`src/rtl/round_referee_if.sv`:
```
// Signal bundle between the round referee and its environment.
// The generator and player side drive master; the referee is the slave.
interface round_referee_if;
    logic [1:0] player_choice;
    logic       player_lock;
    logic       new_match;
    logic [1:0] computer_choice;
    logic       stop_signal;
    logic [1:0] round_result;
    logic       result_valid;
    logic [3:0] player_score;
    logic [3:0] computer_score;
    logic       match_over;
    logic [1:0] match_winner;

    modport master (
        output player_choice, player_lock, new_match, computer_choice,
        input  stop_signal, round_result, result_valid, player_score,
               computer_score, match_over, match_winner
    );

    modport slave (
        input  player_choice, player_lock, new_match, computer_choice,
        output stop_signal, round_result, result_valid, player_score,
               computer_score, match_over, match_winner
    );
endinterface

```
`src/rtl/round_referee.sv`:
```
// Rock-Paper-Scissors round controller: freezes the choice generator on a lock,
// re-rolls Unset samples, judges the round and keeps match score.
module round_referee #(
    parameter int WIN_SCORE     = 3,
    parameter int SHOW_CYCLES   = 8,
    parameter int REROLL_CYCLES = 4
) (
    input  logic          clock,
    input  logic          reset_n,
    round_referee_if.slave rr
);
    localparam int CMAX = (SHOW_CYCLES > REROLL_CYCLES) ? SHOW_CYCLES : REROLL_CYCLES;
    localparam int CW   = $clog2(CMAX + 1);
    localparam logic [CW-1:0] SHOW_LAST   = CW'(SHOW_CYCLES - 1);
    localparam logic [CW-1:0] REROLL_LAST = CW'(REROLL_CYCLES - 1);
    localparam logic [3:0]    WIN         = 4'(WIN_SCORE);

    typedef enum logic [2:0] {
        S_WAIT, S_LOCK, S_JUDGE, S_REROLL, S_SHOW, S_OVER
    } state_t;

    state_t          r_state, w_state_nxt;
    logic [1:0]      r_pchoice, w_pchoice;
    logic [CW-1:0]   r_cnt, w_cnt;
    logic            r_stop, w_stop;
    logic [1:0]      r_result, w_result;
    logic            r_valid, w_valid;
    logic [3:0]      r_pscore, w_pscore;
    logic [3:0]      r_cscore, w_cscore;
    logic            r_over, w_over;
    logic [1:0]      r_winner, w_winner;

    logic w_pwin, w_draw;
    assign w_draw = (r_pchoice == rr.computer_choice);
    assign w_pwin = (r_pchoice == 2'd2 && rr.computer_choice == 2'd1) ||
                    (r_pchoice == 2'd3 && rr.computer_choice == 2'd2) ||
                    (r_pchoice == 2'd1 && rr.computer_choice == 2'd3);

    always_comb begin
        w_state_nxt = r_state;
        w_pchoice   = r_pchoice;
        w_cnt       = r_cnt;
        w_stop      = r_stop;
        w_result    = r_result;
        w_valid     = 1'b0;
        w_pscore    = r_pscore;
        w_cscore    = r_cscore;
        w_over      = r_over;
        w_winner    = r_winner;

        if (rr.new_match) begin
            w_state_nxt = S_WAIT;
            w_pchoice   = 2'd0;
            w_cnt       = '0;
            w_stop      = 1'b0;
            w_result    = 2'd0;
            w_pscore    = 4'd0;
            w_cscore    = 4'd0;
            w_over      = 1'b0;
            w_winner    = 2'd0;
        end else begin
            case (r_state)
                S_WAIT: begin
                    w_stop = 1'b0;
                    if (rr.player_lock && rr.player_choice != 2'd0) begin
                        w_pchoice   = rr.player_choice;
                        w_stop      = 1'b1;
                        w_state_nxt = S_LOCK;
                    end
                end
                S_LOCK: w_state_nxt = S_JUDGE;
                S_JUDGE: begin
                    w_cnt = '0;
                    if (rr.computer_choice == 2'd0) begin
                        w_stop      = 1'b0;
                        w_state_nxt = S_REROLL;
                    end else begin
                        w_valid     = 1'b1;
                        w_state_nxt = S_SHOW;
                        if (w_draw) begin
                            w_result = 2'd3;
                        end else if (w_pwin) begin
                            w_result = 2'd1;
                            if (r_pscore < WIN) w_pscore = r_pscore + 4'd1;
                            if (r_pscore + 4'd1 == WIN) begin
                                w_over   = 1'b1;
                                w_winner = 2'd1;
                            end
                        end else begin
                            w_result = 2'd2;
                            if (r_cscore < WIN) w_cscore = r_cscore + 4'd1;
                            if (r_cscore + 4'd1 == WIN) begin
                                w_over   = 1'b1;
                                w_winner = 2'd2;
                            end
                        end
                    end
                end
                S_REROLL: begin
                    // Generator free-runs here; re-freeze and give it a settle cycle.
                    if (r_cnt == REROLL_LAST) begin
                        w_stop      = 1'b1;
                        w_state_nxt = S_LOCK;
                    end else begin
                        w_cnt = r_cnt + CW'(1);
                    end
                end
                S_SHOW: begin
                    if (r_cnt == SHOW_LAST) begin
                        w_stop      = 1'b0;
                        w_state_nxt = r_over ? S_OVER : S_WAIT;
                    end else begin
                        w_cnt = r_cnt + CW'(1);
                    end
                end
                S_OVER: w_stop = 1'b0;
                default: begin
                    w_state_nxt = S_WAIT;
                    w_stop      = 1'b0;
                end
            endcase
        end
    end

    always_ff @(posedge clock or negedge reset_n) begin
        if (!reset_n) begin
            r_state   <= S_WAIT;
            r_pchoice <= 2'd0;
            r_cnt     <= '0;
            r_stop    <= 1'b0;
            r_result  <= 2'd0;
            r_valid   <= 1'b0;
            r_pscore  <= 4'd0;
            r_cscore  <= 4'd0;
            r_over    <= 1'b0;
            r_winner  <= 2'd0;
        end else begin
            r_state   <= w_state_nxt;
            r_pchoice <= w_pchoice;
            r_cnt     <= w_cnt;
            r_stop    <= w_stop;
            r_result  <= w_result;
            r_valid   <= w_valid;
            r_pscore  <= w_pscore;
            r_cscore  <= w_cscore;
            r_over    <= w_over;
            r_winner  <= w_winner;
        end
    end

    assign rr.stop_signal    = r_stop;
    assign rr.round_result   = r_result;
    assign rr.result_valid   = r_valid;
    assign rr.player_score   = r_pscore;
    assign rr.computer_score = r_cscore;
    assign rr.match_over     = r_over;
    assign rr.match_winner   = r_winner;
endmodule

```
`src/flat_wrapper.sv`:
```
// flat-port wrapper written by rule: the top's interface ports become plain ports
module round_referee_flat 
#(
    parameter int WIN_SCORE     = 3,
    parameter int SHOW_CYCLES   = 8,
    parameter int REROLL_CYCLES = 4
)
  (clock, reset_n, rr_player_choice, rr_player_lock, rr_new_match, rr_computer_choice, rr_stop_signal, rr_round_result, rr_result_valid, rr_player_score, rr_computer_score, rr_match_over, rr_match_winner);
  round_referee_if rr_i ();
  input  logic clock;
  input  logic reset_n;
  input wire logic [$bits(rr_i.player_choice)-1:0] rr_player_choice;
  input wire logic [$bits(rr_i.player_lock)-1:0] rr_player_lock;
  input wire logic [$bits(rr_i.new_match)-1:0] rr_new_match;
  input wire logic [$bits(rr_i.computer_choice)-1:0] rr_computer_choice;
  output wire logic [$bits(rr_i.stop_signal)-1:0] rr_stop_signal;
  output wire logic [$bits(rr_i.round_result)-1:0] rr_round_result;
  output wire logic [$bits(rr_i.result_valid)-1:0] rr_result_valid;
  output wire logic [$bits(rr_i.player_score)-1:0] rr_player_score;
  output wire logic [$bits(rr_i.computer_score)-1:0] rr_computer_score;
  output wire logic [$bits(rr_i.match_over)-1:0] rr_match_over;
  output wire logic [$bits(rr_i.match_winner)-1:0] rr_match_winner;
  assign rr_i.player_choice = rr_player_choice;
  assign rr_i.player_lock = rr_player_lock;
  assign rr_i.new_match = rr_new_match;
  assign rr_i.computer_choice = rr_computer_choice;
  assign rr_stop_signal = rr_i.stop_signal;
  assign rr_round_result = rr_i.round_result;
  assign rr_result_valid = rr_i.result_valid;
  assign rr_player_score = rr_i.player_score;
  assign rr_computer_score = rr_i.computer_score;
  assign rr_match_over = rr_i.match_over;
  assign rr_match_winner = rr_i.match_winner;
  round_referee #(.WIN_SCORE(WIN_SCORE), .SHOW_CYCLES(SHOW_CYCLES), .REROLL_CYCLES(REROLL_CYCLES)) u_core (.clock(clock), .reset_n(reset_n), .rr(rr_i));
endmodule
```
`config.mk`:
```
export PLATFORM = asap7
export DESIGN_NAME = round_referee_flat
export DESIGN_NICKNAME = d
export VERILOG_FILES = /design/src/rtl/round_referee_if.sv /design/src/rtl/round_referee.sv /design/src/flat_wrapper.sv
export SDC_FILE = /design/constraint.sdc
export NUM_CORES = 1
export LEC_CHECK = 0
export BUFFER_PORTS_ARGS = -buffer_cell BUFx4_ASAP7_75t_R
export CAP_MARGIN = 20
export CORE_MARGIN = 2
export CORE_UTILIZATION = 40
export CORNER = BC
export DETAILED_ROUTE_END_ITERATION = 10
export MAX_ROUTING_LAYER = M5
export PLACE_DENSITY_LB_ADDON = 0.08
export RECOVER_POWER = 50
export SLEW_MARGIN = 10
export SYNTH_ARGS = -nofsm -noshare
export SYNTH_HDL_FRONTEND = slang
export SYNTH_SLANG_ARGS = --single-unit
```
`constraint.sdc`:
```
# times in ps, capacitances in fF
create_clock -name clock -period 320 [get_ports clock]
set_input_delay 64 -clock clock [delete_from_list [all_inputs] [get_ports clock]]
set_output_delay 64 -clock clock [all_outputs]
set_load 5 [all_outputs]
```
==> results of run 1 <==
[placed cells by master (no fill, tap or decap), types with 4 or more instances in the layout]
cell         instances
DFFASRHQNx1         24
AOI21x1              4
NOR2x1              11
OAI21x1              4
AND2x2               6
INVx1               26
AO21x1              15
OA211x2              7
NAND2x1             14
BUFx4               20
OR3x1                7
AND3x1               9
BUFx2                5
OA21x2               6
TIEHIx1             24
[layer usage]
layer | wire (microns) | vias up
M1 | - | 603
M2 | 176 | 866
M3 | 192 | 63
M4 | 38 | 13
M5 | 13 | 0
M6 | 0 | 0
M7 | 0 | -
[logic make-up after synthesis]
| family | count (synthesis) |
|---|---|
| AND/OR/NAND/NOR | 59 |
| AO/OA/AOI/OAI | 41 |
| buffers and inverters | 33 |
| flip-flops | 24 |
| XOR/XNOR | 4 |
| other | 1 |
[per-stage QoR]
| stage | total power (W) | setup slack (ps) | hold WS, ps |
|---|---|---|---|
| floorplan | 0.000286 | 120 | 37.4 |
| global placement | 0.000316 | 84.7 | 39.0 |
| detailed placement | 0.000316 | 81.2 | 38.8 |
| CTS | 0.000367 | 95.3 | 29.3 |
| global route | 0.000379 | 79.0 | 32.8 |
| finish | 0.000364 | 84.8 | 33.2 |
[final timing paths]
path / start / endpoint
setup / recovery: u_core.r_state[1] / u_core.rr.match_winner[0]
hold / removal: reset_n / u_core.rr.stop_signal
setup reg to reg: u_core.r_state[1] / u_core.rr.match_winner[0]
hold reg to reg: u_core.rr.match_winner[1] / u_core.rr.match_winner[1]
max in group asynchronous: reset_n / u_core.rr.player_score[0]
min in group clock: u_core.rr.match_winner[1] / u_core.rr.match_winner[1]
[state kept, by name (all words and copies together) (netlist names)]
signal / count
u_core.rr.match_winner: 2
u_core.r_state: 3
u_core.rr.result_valid: 1
u_core.rr.stop_signal: 1
u_core.rr.player_score: 4
u_core.rr.round_result: 2
u_core.r_pchoice: 2
u_core.rr.computer_score: 4
u_core.r_cnt: 4
u_core.rr.match_over: 1
[critical path, delay by kind of cell (launching register included)]
| family | cells | cell delay (ps) |
|---|---|---|
| AO/OA/AOI/OAI | 3 | 78 |
| buffers and inverters | 1 | 32 |
| AND/OR/NAND/NOR | 1 | 37 |
| flip-flops | 1 | 72 |
[cell type report]
cell class	count	area, sq um	area share [%]
Clock inverter	1	0.0729	0.281
Inverter	27	1.28	4.94
Sequential cell	24	9.10	35.0
Multi-Input combinational cell	104	10.5	40.6
Timing Repair Buffer	22	2.19	8.42
Tie cell	24	1.05	4.04
Clock buffer	3	0.219	0.842
Tap cell	52	1.52	5.84
[power groups by stage]
stage / logic (W) / registers, W / clock network [W]
5_1_grt: 0.000193 / 0.000131 / 0.0000555
3_5_place_dp: 0.000185 / 0.000132 / 0
6_report: 0.000184 / 0.000129 / 0.0000510
4_1_cts: 0.000185 / 0.000129 / 0.0000524
3_3_place_gp: 0.000185 / 0.000131 / 0
2_1_floorplan: 0.000166 / 0.000120 / 0
==> results_dict.tcl, run 1 <==
set metrics [dict create \
    critPathSlowestCell "DFFASRHQNx1" \
    cts_resized 0 \
    internal_power_w 0.000203 \
    drt_pre_antenna_iters 3 \
    h-tree-depth 1 \
    post_synth.cell_area_avg_sq_um 0.133 \
    tritoncts_num_sinks 24 \
    number_of_i_o_port_buffers 22 \
    overflow 0 \
    drt-wirelength-per-cell_microns 1.64 \
    grt_util_m4_pct 1.84 \
    dp_hpwl_microns 318 \
    cts_inserted_buffers 3 \
    stdcell_count 257 \
    worst-slew-pin-transition_ps 82.5 \
    seq_power_share_pct 35.5 \
    power_leakage_nw 12.7 \
    die_width_microns 11.4 \
    critPathCaptureType "register" \
    synth_top_cell_by_area "DFFASRHQNx1" \
    max-slew-margin-rel_pct 74.2 \
    die_area_sq_um 129 \
    initial_core_util_pct 42.3 \
    floorplan.io_pins 23 \
    synthesis.area_sq_um 21.6 \
    floorplan.core_area_sq_um 51.2 \
    startpoint_type "register" \
    synth.yosys.warnings 1 \
    globalRouteTotalUtil_pct 5.25 \
    worst_setup_hold_path_clk_slew_ps 32 \
    dominantRegCellSynth "DFFASRHQNx1" \
    largest_family_of_logic_cells_by_synthesized_area "simple AND/OR/NAND/NOR gates" \
    drt_first_iter_violations 40 \
    layout-drive-gt1-share_pct 27.8 \
    synth_adder_area_share_pct 0 \
    switching_power_w 0.000161 \
    area_growth_pct 20.1 \
    cts_tree "done" \
    grt_util_m3_pct 7.78 \
    post-route-util_pct 50.7 \
    yosys.area_share.xor_xnor_pct 2.97 \
    critical_path_required_ps 345 \
    outcome "completed" \
    timing_max_transition_violations_final 0 \
    grtUsagem2_pct 8.95 \
    grt_pass1_wl_microns 666 \
    postCtsHoldBufs 0 \
    gp_congestion 0.618 \
    synthTopCellsByArea "DFFASRHQNx1 (42%), AO21x1 (6.1%), NAND2x1 (5.7%), INVx1 (5.1%), NOR2x1 (4.5%)" \
    synth.yosys.seq_area_share_pct 42.1 \
    synth_cell_type_count 32 \
    routed_via_density 6.01 \
    power.share.combinational_pct 50.5 \
    vias 1545 \
    clockPowerShare_pct 14.0 \
    drcViolationCount 0 \
    fin_skew_ps 3.62 \
    grt_max_degree 25 \
    drt.antenna.violating_nets 0 \
    nets 214 \
    max_clock_freq_mhz 4250 \
    worstSkewPairLatency_ps 37 \
    synth_async_sr_flop_share_pct 100 \
    timing.final.crit_share_pct 73.5 \
    count_of_standard_cell_rows 26 \
    placed_cells 253 \
    timing.setup.critical_path_class "register to register" \
    placed_area_sq_um 25.7 \
    ff2ff_path_depth 5 \
    yosys.area_share.simple_pct 24.9 \
    power.density_cell_area_nw_per_um2 14000 \
    timing.critical_path.cells "INVx1 > AND3x1 > AO21x1 > OA31x2 > OA211x2" \
    power.switching_fraction_pct 44.2 \
    postRouteWirelength_microns 421 \
    clk_root_buffer_cell "BUFx2" \
    timing.critical_path.slowest_cell_delay_ps 72 \
    yosys.area.top_type_share_pct 42.1 \
    most_frequent_cells_after_synthesis "INVx1 (25), DFFASRHQNx1 (24), AO21x1 (15), NAND2x1 (14), NOR2x1 (11)" \
    finalSetupViolations 0 \
    synth_compound_gate_area_share_pct 20.8 \
    grt_setup_unrepaired "no" \
    min_path_type "input pin to asynchronous set/reset pin" \
    postSynthCellCount 162 \
    diodes 0 \
    crit_path_max_fanout 10 \
    period_needed_ps 235 \
    ys_ff_latch 24 \
    postLayoutCellArea_sq_um 26.0 \
    ff2ff_setup_slack_ps 85 \
    yosys.cell_count.top_type "INVx1" \
    cp.arrival_ps 260 \
    floorplan.die.height_microns 11.4 \
    tns_ps 0 \
    cts_buffer_depth 2 \
    max_cap_violations 0 \
    maximum_ir_drop_on_the_vdd_rail_mv 2.46 \
    cts_setup_buffers 0 \
    grt.busiest_layer "M2" \
    via_count_of_the_first_global_routing_pass 1478 \
    number_of_fill_cells 279 \
    report.final.hold_viol_count 0 \
]
(Power assumes the default switching activity.)
==> run 2, diff against run 1 <==
clock period = 250 ps   (was 320 ps; I/O delays follow)
==> run 2 against run 1 <==
Compared with the run above: wire length rose by 4.0%; sequential cell count did not move; largest cell class unchanged; first-iteration DRC count fell by 13%; total power rose by 29%; critical path type unchanged; die area did not move.
==> results_dict.tcl, run 2 (synthesis gave the netlist of run 1 again) <==
set metrics [dict create \
    routed_via_density 6.18 \
    power_leakage_nw 12.9 \
    overflow 0 \
    drt_pre_antenna_iters 2 \
    timing.setup.critical_path_class "register to register" \
    startpoint_type "register" \
    number_of_fill_cells 282 \
    drt-wirelength-per-cell_microns 1.69 \
    final_cell_mix "INVx1 (26), DFFASRHQNx1 (24), TIEHIx1 (24)" \
    worst-slew-pin-transition_ps 88.2 \
    timing.final.crit_share_pct 91.3 \
    floorplan.core_area_sq_um 51.2 \
    nets 216 \
    outcome "completed" \
    cts_setup_buffers 0 \
    power.density_cell_area_nw_per_um2 18000 \
    h-tree-depth 1 \
    max_cap_violations 0 \
    tns_ps 0 \
    cts_tree "done" \
    drcViolationCount 0 \
    maximum_ir_drop_on_the_vdd_rail_mv 3.35 \
    commonest_non_fill_non_tap_cell_in_the_layout "INVx1" \
    diodes 0 \
    min_path_type "input pin to asynchronous set/reset pin" \
    grt_setup_unrepaired "no" \
    timing.critical_path.cells "INVx1 > AND3x1 > AO21x1 > OA31x2 > OA211x2" \
    count_of_standard_cell_rows 26 \
    critical_path_required_ps 278 \
    die_area_sq_um 129 \
    finalSetupViolations 0 \
    critPathSlowestCell "DFFASRHQNx1" \
    dp_hpwl_microns 335 \
    fin_skew_ps 5.44 \
    tritoncts_num_sinks 24 \
    timing.critical_path.slowest_cell_delay_ps 71 \
    clk_root_buffer_cell "BUFx2" \
    vias 1601 \
    via_count_of_the_first_global_routing_pass 1474 \
    number_of_i_o_port_buffers 22 \
    final.setup.worst_slack_ps 21.8 \
    power.total_w 0.000470 \
    crit_path_max_fanout 10 \
    area_growth_pct 21.0 \
    worstSkewPairLatency_ps 40 \
    cp.arrival_ps 256 \
    grt_pass1_wl_microns 714 \
    layout-drive-gt1-share_pct 28.5 \
    max_clock_freq_mhz 4380 \
    critPathCaptureType "register" \
    max-slew-margin-rel_pct 72.4 \
    drt.antenna.violating_nets 0 \
    gp_congestion 0.614 \
    place_worst_setup_slack_ps 35.1 \
    die_width_microns 11.4 \
    cts_buffer_depth 2 \
    floorplan.io_pins 23 \
    cts_inserted_buffers 3 \
    postRouteWirelength_microns 438 \
    grt_max_degree 25 \
    globalRouteTotalUtil_pct 5.63 \
    floorplan.die.height_microns 11.4 \
    cts_resized 0 \
    initial_core_util_pct 42.3 \
    postCtsHoldBufs 0 \
    drt_first_iter_violations 35 \
    timing_max_transition_violations_final 0 \
    worst-path-buf-inv 1 \
    worst_path_dominant_cell_family "compound AO/OA/AOI/OAI gates" \
    report.final.hold_viol_count 0 \
    worst_setup_hold_path_clk_slew_ps 32 \
    period_needed_ps 228 \
]
==> run 2: path summary, 6_finish.rpt <==
check / slack, ps / depth (start not counted) / end / from
hold / removal: 16 / 1 / u_core.r_state[0] / reset_n
max in group asynchronous: 212 / 1 / u_core.rr.computer_score[3] / reset_n
setup / recovery: 22 / 5 / u_core.rr.match_winner[0] / u_core.r_state[1]
min in group clock: 29 / 2 / u_core.rr.match_winner[1] / rr_new_match
hold reg to reg: 39 / 1 / u_core.rr.match_winner[1] / u_core.rr.match_winner[1]
setup reg to reg: 22 / 5 / u_core.rr.match_winner[0] / u_core.r_state[1]
==> run 2: worst reg2reg max path: cells and delay by family, from the launching register on <==
family	cells	stage delay [ps]
flops	1	71
simple gates	1	37
buf+inv	1	32
compound gates	3	79
==> run 2: report_power, final <==
part	switching, W	internal, W	leakage, nW
logic	0.000129	0.000112	10.2
clock network	0.0000486	0.0000189	0.179
registers	0.0000316	0.000131	2.49
total	0.000209	0.000261	12.9
==> run 2: area by class of cell <==
cell class / count / area, sq um / share of cell area, %
clock buffer: 3 / 0.219 / 0.836
clock inverter: 1 / 0.0729 / 0.279
inverter: 27 / 1.28 / 4.90
multi-input combinational: 104 / 10.5 / 40.3
sequential: 24 / 9.10 / 34.8
tap: 52 / 1.52 / 5.79
tie: 24 / 1.05 / 4.01
timing repair buffer: 24 / 2.39 / 9.14
==> run 2: through the flow <==
| stage | cell area [sq um] | hold WS [ps] | util (%) | cells |
|---|---|---|---|---|
| 6_report | 26.2 | 15.7 | 51.1 | 259 |
| 5_1_grt | 26.2 | 16.0 | 51.1 | 259 |
| 4_1_cts | 26.2 | 15.1 | 51.2 | 259 |
| 3_5_place_dp | 25.9 | 38.6 | 50.7 | 255 |
| 3_3_place_gp | 25.9 | 38.6 | 50.7 | 255 |
| 2_1_floorplan | 22.6 | 33.1 | - | 185 |
==> run 2: routing by layer <==
layer / global-route usage, % / wire length [microns] / part of all wire [%]
M4: 1.74 / 38 / 8.7
M3: 8.00 / 202 / 46
M2: 10.2 / 185 / 42
M7: - / 0 / 0
M5: 1.21 / 12 / 2.7
M6: - / 0 / 0
==> run 3, diff against run 2 <==
ABC_AREA = 1   (was not set)
REMOVE_ABC_BUFFERS = 1   (was not set)
SETUP_SLACK_MARGIN = 50.0   (was not set)
==> run 3 against run 2 <==
Compared with the run above: sequential cell count is the same; final cell count is 19% higher; sequential share of layout area shrank 5.1 points; largest cell class unchanged.
==> results_dict.tcl, run 3 <==
set metrics [dict create \
    outcome "completed" \
    synthesis.area_sq_um 25.2 \
    report.final.hold_viol_count 0 \
    power.density_cell_area_nw_per_um2 18500 \
    drt.antenna.violating_nets 0 \
    cts_inserted_buffers 3 \
    max-slew-margin-rel_pct 74.3 \
    die_width_microns 11.9 \
    period_needed_ps 194 \
    postSynthCellCount 198 \
    grt_max_degree 25 \
    ys_ff_latch 24 \
    globalRouteTotalUtil_pct 5.31 \
    timing.final.crit_share_pct 77.8 \
    power_leakage_nw 15.7 \
    count_of_standard_cell_rows 28 \
    cts_resized 0 \
    yosys.cell_count.top_type "NOR2x1" \
    finalSetupViolations 0 \
    grt_util_m3_pct 7.81 \
    max_cap_violations 0 \
    critical_path_required_ps 276 \
    maximum_ir_drop_on_the_vdd_rail_mv 3.48 \
    ff_latch_area_sq_um 9.10 \
    clk_root_buffer_cell "BUFx2" \
    synth_top_cell_by_area "DFFASRHQNx1" \
    synth_cell_type_count 24 \
    postRouteWirelength_microns 454 \
    routed_via_density 5.51 \
    reg2reg_to "u_core.r_state[2]" \
    die_area_sq_um 143 \
    diodes 0 \
    floorplan.io_pins 23 \
    cts_tree "done" \
    power.total_w 0.000567 \
    tritoncts_num_sinks 24 \
    gp_congestion 0.576 \
    commonest_non_fill_non_tap_cell_in_the_layout "NOR2x1" \
    area_growth_pct 21.7 \
    fin_skew_ps 4.57 \
    min_path_type "input pin to asynchronous set/reset pin" \
    dominantRegCellSynth "DFFASRHQNx1" \
    max_clock_freq_mhz 5140 \
    drt_pre_antenna_iters 2 \
    synth_async_sr_flop_share_pct 100 \
    timing.setup.critical_path_class "register to register" \
    synth.yosys.warnings 1 \
    cp.arrival_ps 221 \
    vias 1691 \
    floorplan.core_area_sq_um 59.6 \
    via_count_of_the_first_global_routing_pass 1576 \
    ff2ff_path_depth 8 \
    drcViolationCount 0 \
    worstSkewPairLatency_ps 38 \
    synth.yosys.seq_area_share_pct 36.1 \
    yosys.area.top_type_share_pct 36.1 \
    startpoint_type "register" \
    number_of_i_o_port_buffers 22 \
    drt_first_iter_violations 44 \
    floorplan.die.height_microns 11.9 \
    grtUsagem2_pct 9.98 \
    grt.busiest_layer "M2" \
    post_synth.cell_area_avg_sq_um 0.127 \
    grt_setup_unrepaired "no" \
    critPathCaptureType "register" \
    critical_path.reg2reg.startpoint "u_core.r_state[0]" \
    worst-slew-pin-transition_ps 82.2 \
    overflow 0 \
    final_cell_mix "NOR2x1 (30), INVx1 (29), DFFASRHQNx1 (24), TIEHIx1 (24)" \
    crit_path_max_fanout 4 \
    nets 260 \
    cts_buffer_depth 2 \
    layout-drive-gt1-share_pct 27.1 \
    timing_max_transition_violations_final 0 \
    grt_util_m4_pct 1.14 \
    initial_core_util_pct 42.3 \
    ff2ff_setup_slack_ps 56 \
    tns_ps 0 \
    drt-wirelength-per-cell_microns 1.48 \
    worst_setup_hold_path_clk_slew_ps 33 \
    multi_input_comb_area_sq_um 14.1 \
    synthTopCellsByArea "DFFASRHQNx1 (36%), NOR2x1 (10%), OAI21x1 (8.8%), NAND2x1 (7.3%), INVx1 (4.9%)" \
    number_of_fill_cells 340 \
    dp_hpwl_microns 356 \
    most_frequent_cells_after_synthesis "NOR2x1 (30), INVx1 (28), DFFASRHQNx1 (24), NAND2x1 (21), OAI21x1 (19)" \
    grt_pass1_wl_microns 752 \
    h-tree-depth 1 \
]
run 3: cell types whose count changed after synthesis, sizes merged, moves of 4 or more:
cell and delta:
OR3 -9, INV +9, OA211 -7, OAI21 +15, NAND2 +11, AO21 -4, AND2 +6, OR4 -4
OA21 -4, NAND3 +5, NOR2 +23
run 3: layout make-up:
class	instances	share of cell area [%]
clock inverter	1	0.237
timing repair buffer	29	9.31
clock buffer	3	0.712
inverter	36	5.51
tie	24	3.42
multi-input combinational	134	45.9
sequential	24	29.6
tap	56	5.32
run 3: per-stage QoR:
step	utilization [%]	hold slack [ps]	cell area, sq um	setup slack [ps]	cells
6_report	51.5	17.8	30.7	55.6	307
5_1_grt	51.5	18.2	30.7	45.9	307
4_1_cts	50.7	13.9	30.2	55.9	301
3_5_place_dp	50.2	40.0	29.9	39.7	297
3_3_place_gp	50.2	40.0	29.9	41.3	297
2_1_floorplan	-	33.1	25.9	71.1	218
run 3: metal layers:
| layer | up-vias | share of wire [%] | wire [microns] |
|---|---|---|---|
| M1 | 702 | - | - |
| M2 | 931 | 44 | 201 |
| M3 | 43 | 48 | 219 |
| M4 | 15 | 5.3 | 24 |
| M5 | 0 | 2.0 | 9 |
| M6 | 0 | 0 | 0 |
| M7 | - | 0 | 0 |
run 3: how the worst max path moves through the flow:
stage	startpoint	endpoint	slack [ps]	cells after the start
6_report	u_core.r_state[0]	u_core.r_state[2]	56	8
5_1_grt	u_core.r_state[0]	u_core.r_state[2]	46	8
4_1_cts	u_core.rr.computer_score[0]	rr_computer_score[0]	56	2
3_5_place_dp	rr_new_match	u_core.rr.match_over	40	8
3_3_place_gp	rr_new_match	u_core.rr.match_over	41	8
2_1_floorplan	u_core.r_state[2]	u_core.r_state[2]	71	8
run 3: timing repair:
item                                    CTS  global route
setup buffers                             0             6
endpoints found under the setup margin    0             4
hold buffers                              0             0
run 3: cells by family after synthesis:
logic type	count (synthesis)	share of synthesized area, %
AO/OA/AOI/OAI	46	20.6
XOR/XNOR	3	1.91
buffers and inverters	39	7.92
flip-flops	24	36.1
other	1	0.173
AND/OR/NAND/NOR	85	33.3
run 3: critical path, cell delays in order (launching register included):
cell and delay [ps]:
DFFASRHQNx1 54, INVx1 21, AND3x1 29, NAND2x1 17, OAI22x1 19, INVx3 13
NAND2x2 11, NOR2x1 9, NOR2x1 8
run 3: report_power, final:
| group | switching [W] | leakage (nW) | internal, W |
|---|---|---|---|
| sequential | 0.0000269 | 2.51 | 0.000144 |
| clock | 0.0000474 | 0.179 | 0.0000189 |
| combinational | 0.000193 | 13.0 | 0.000137 |
| total | 0.000268 | 15.7 | 0.000300 |
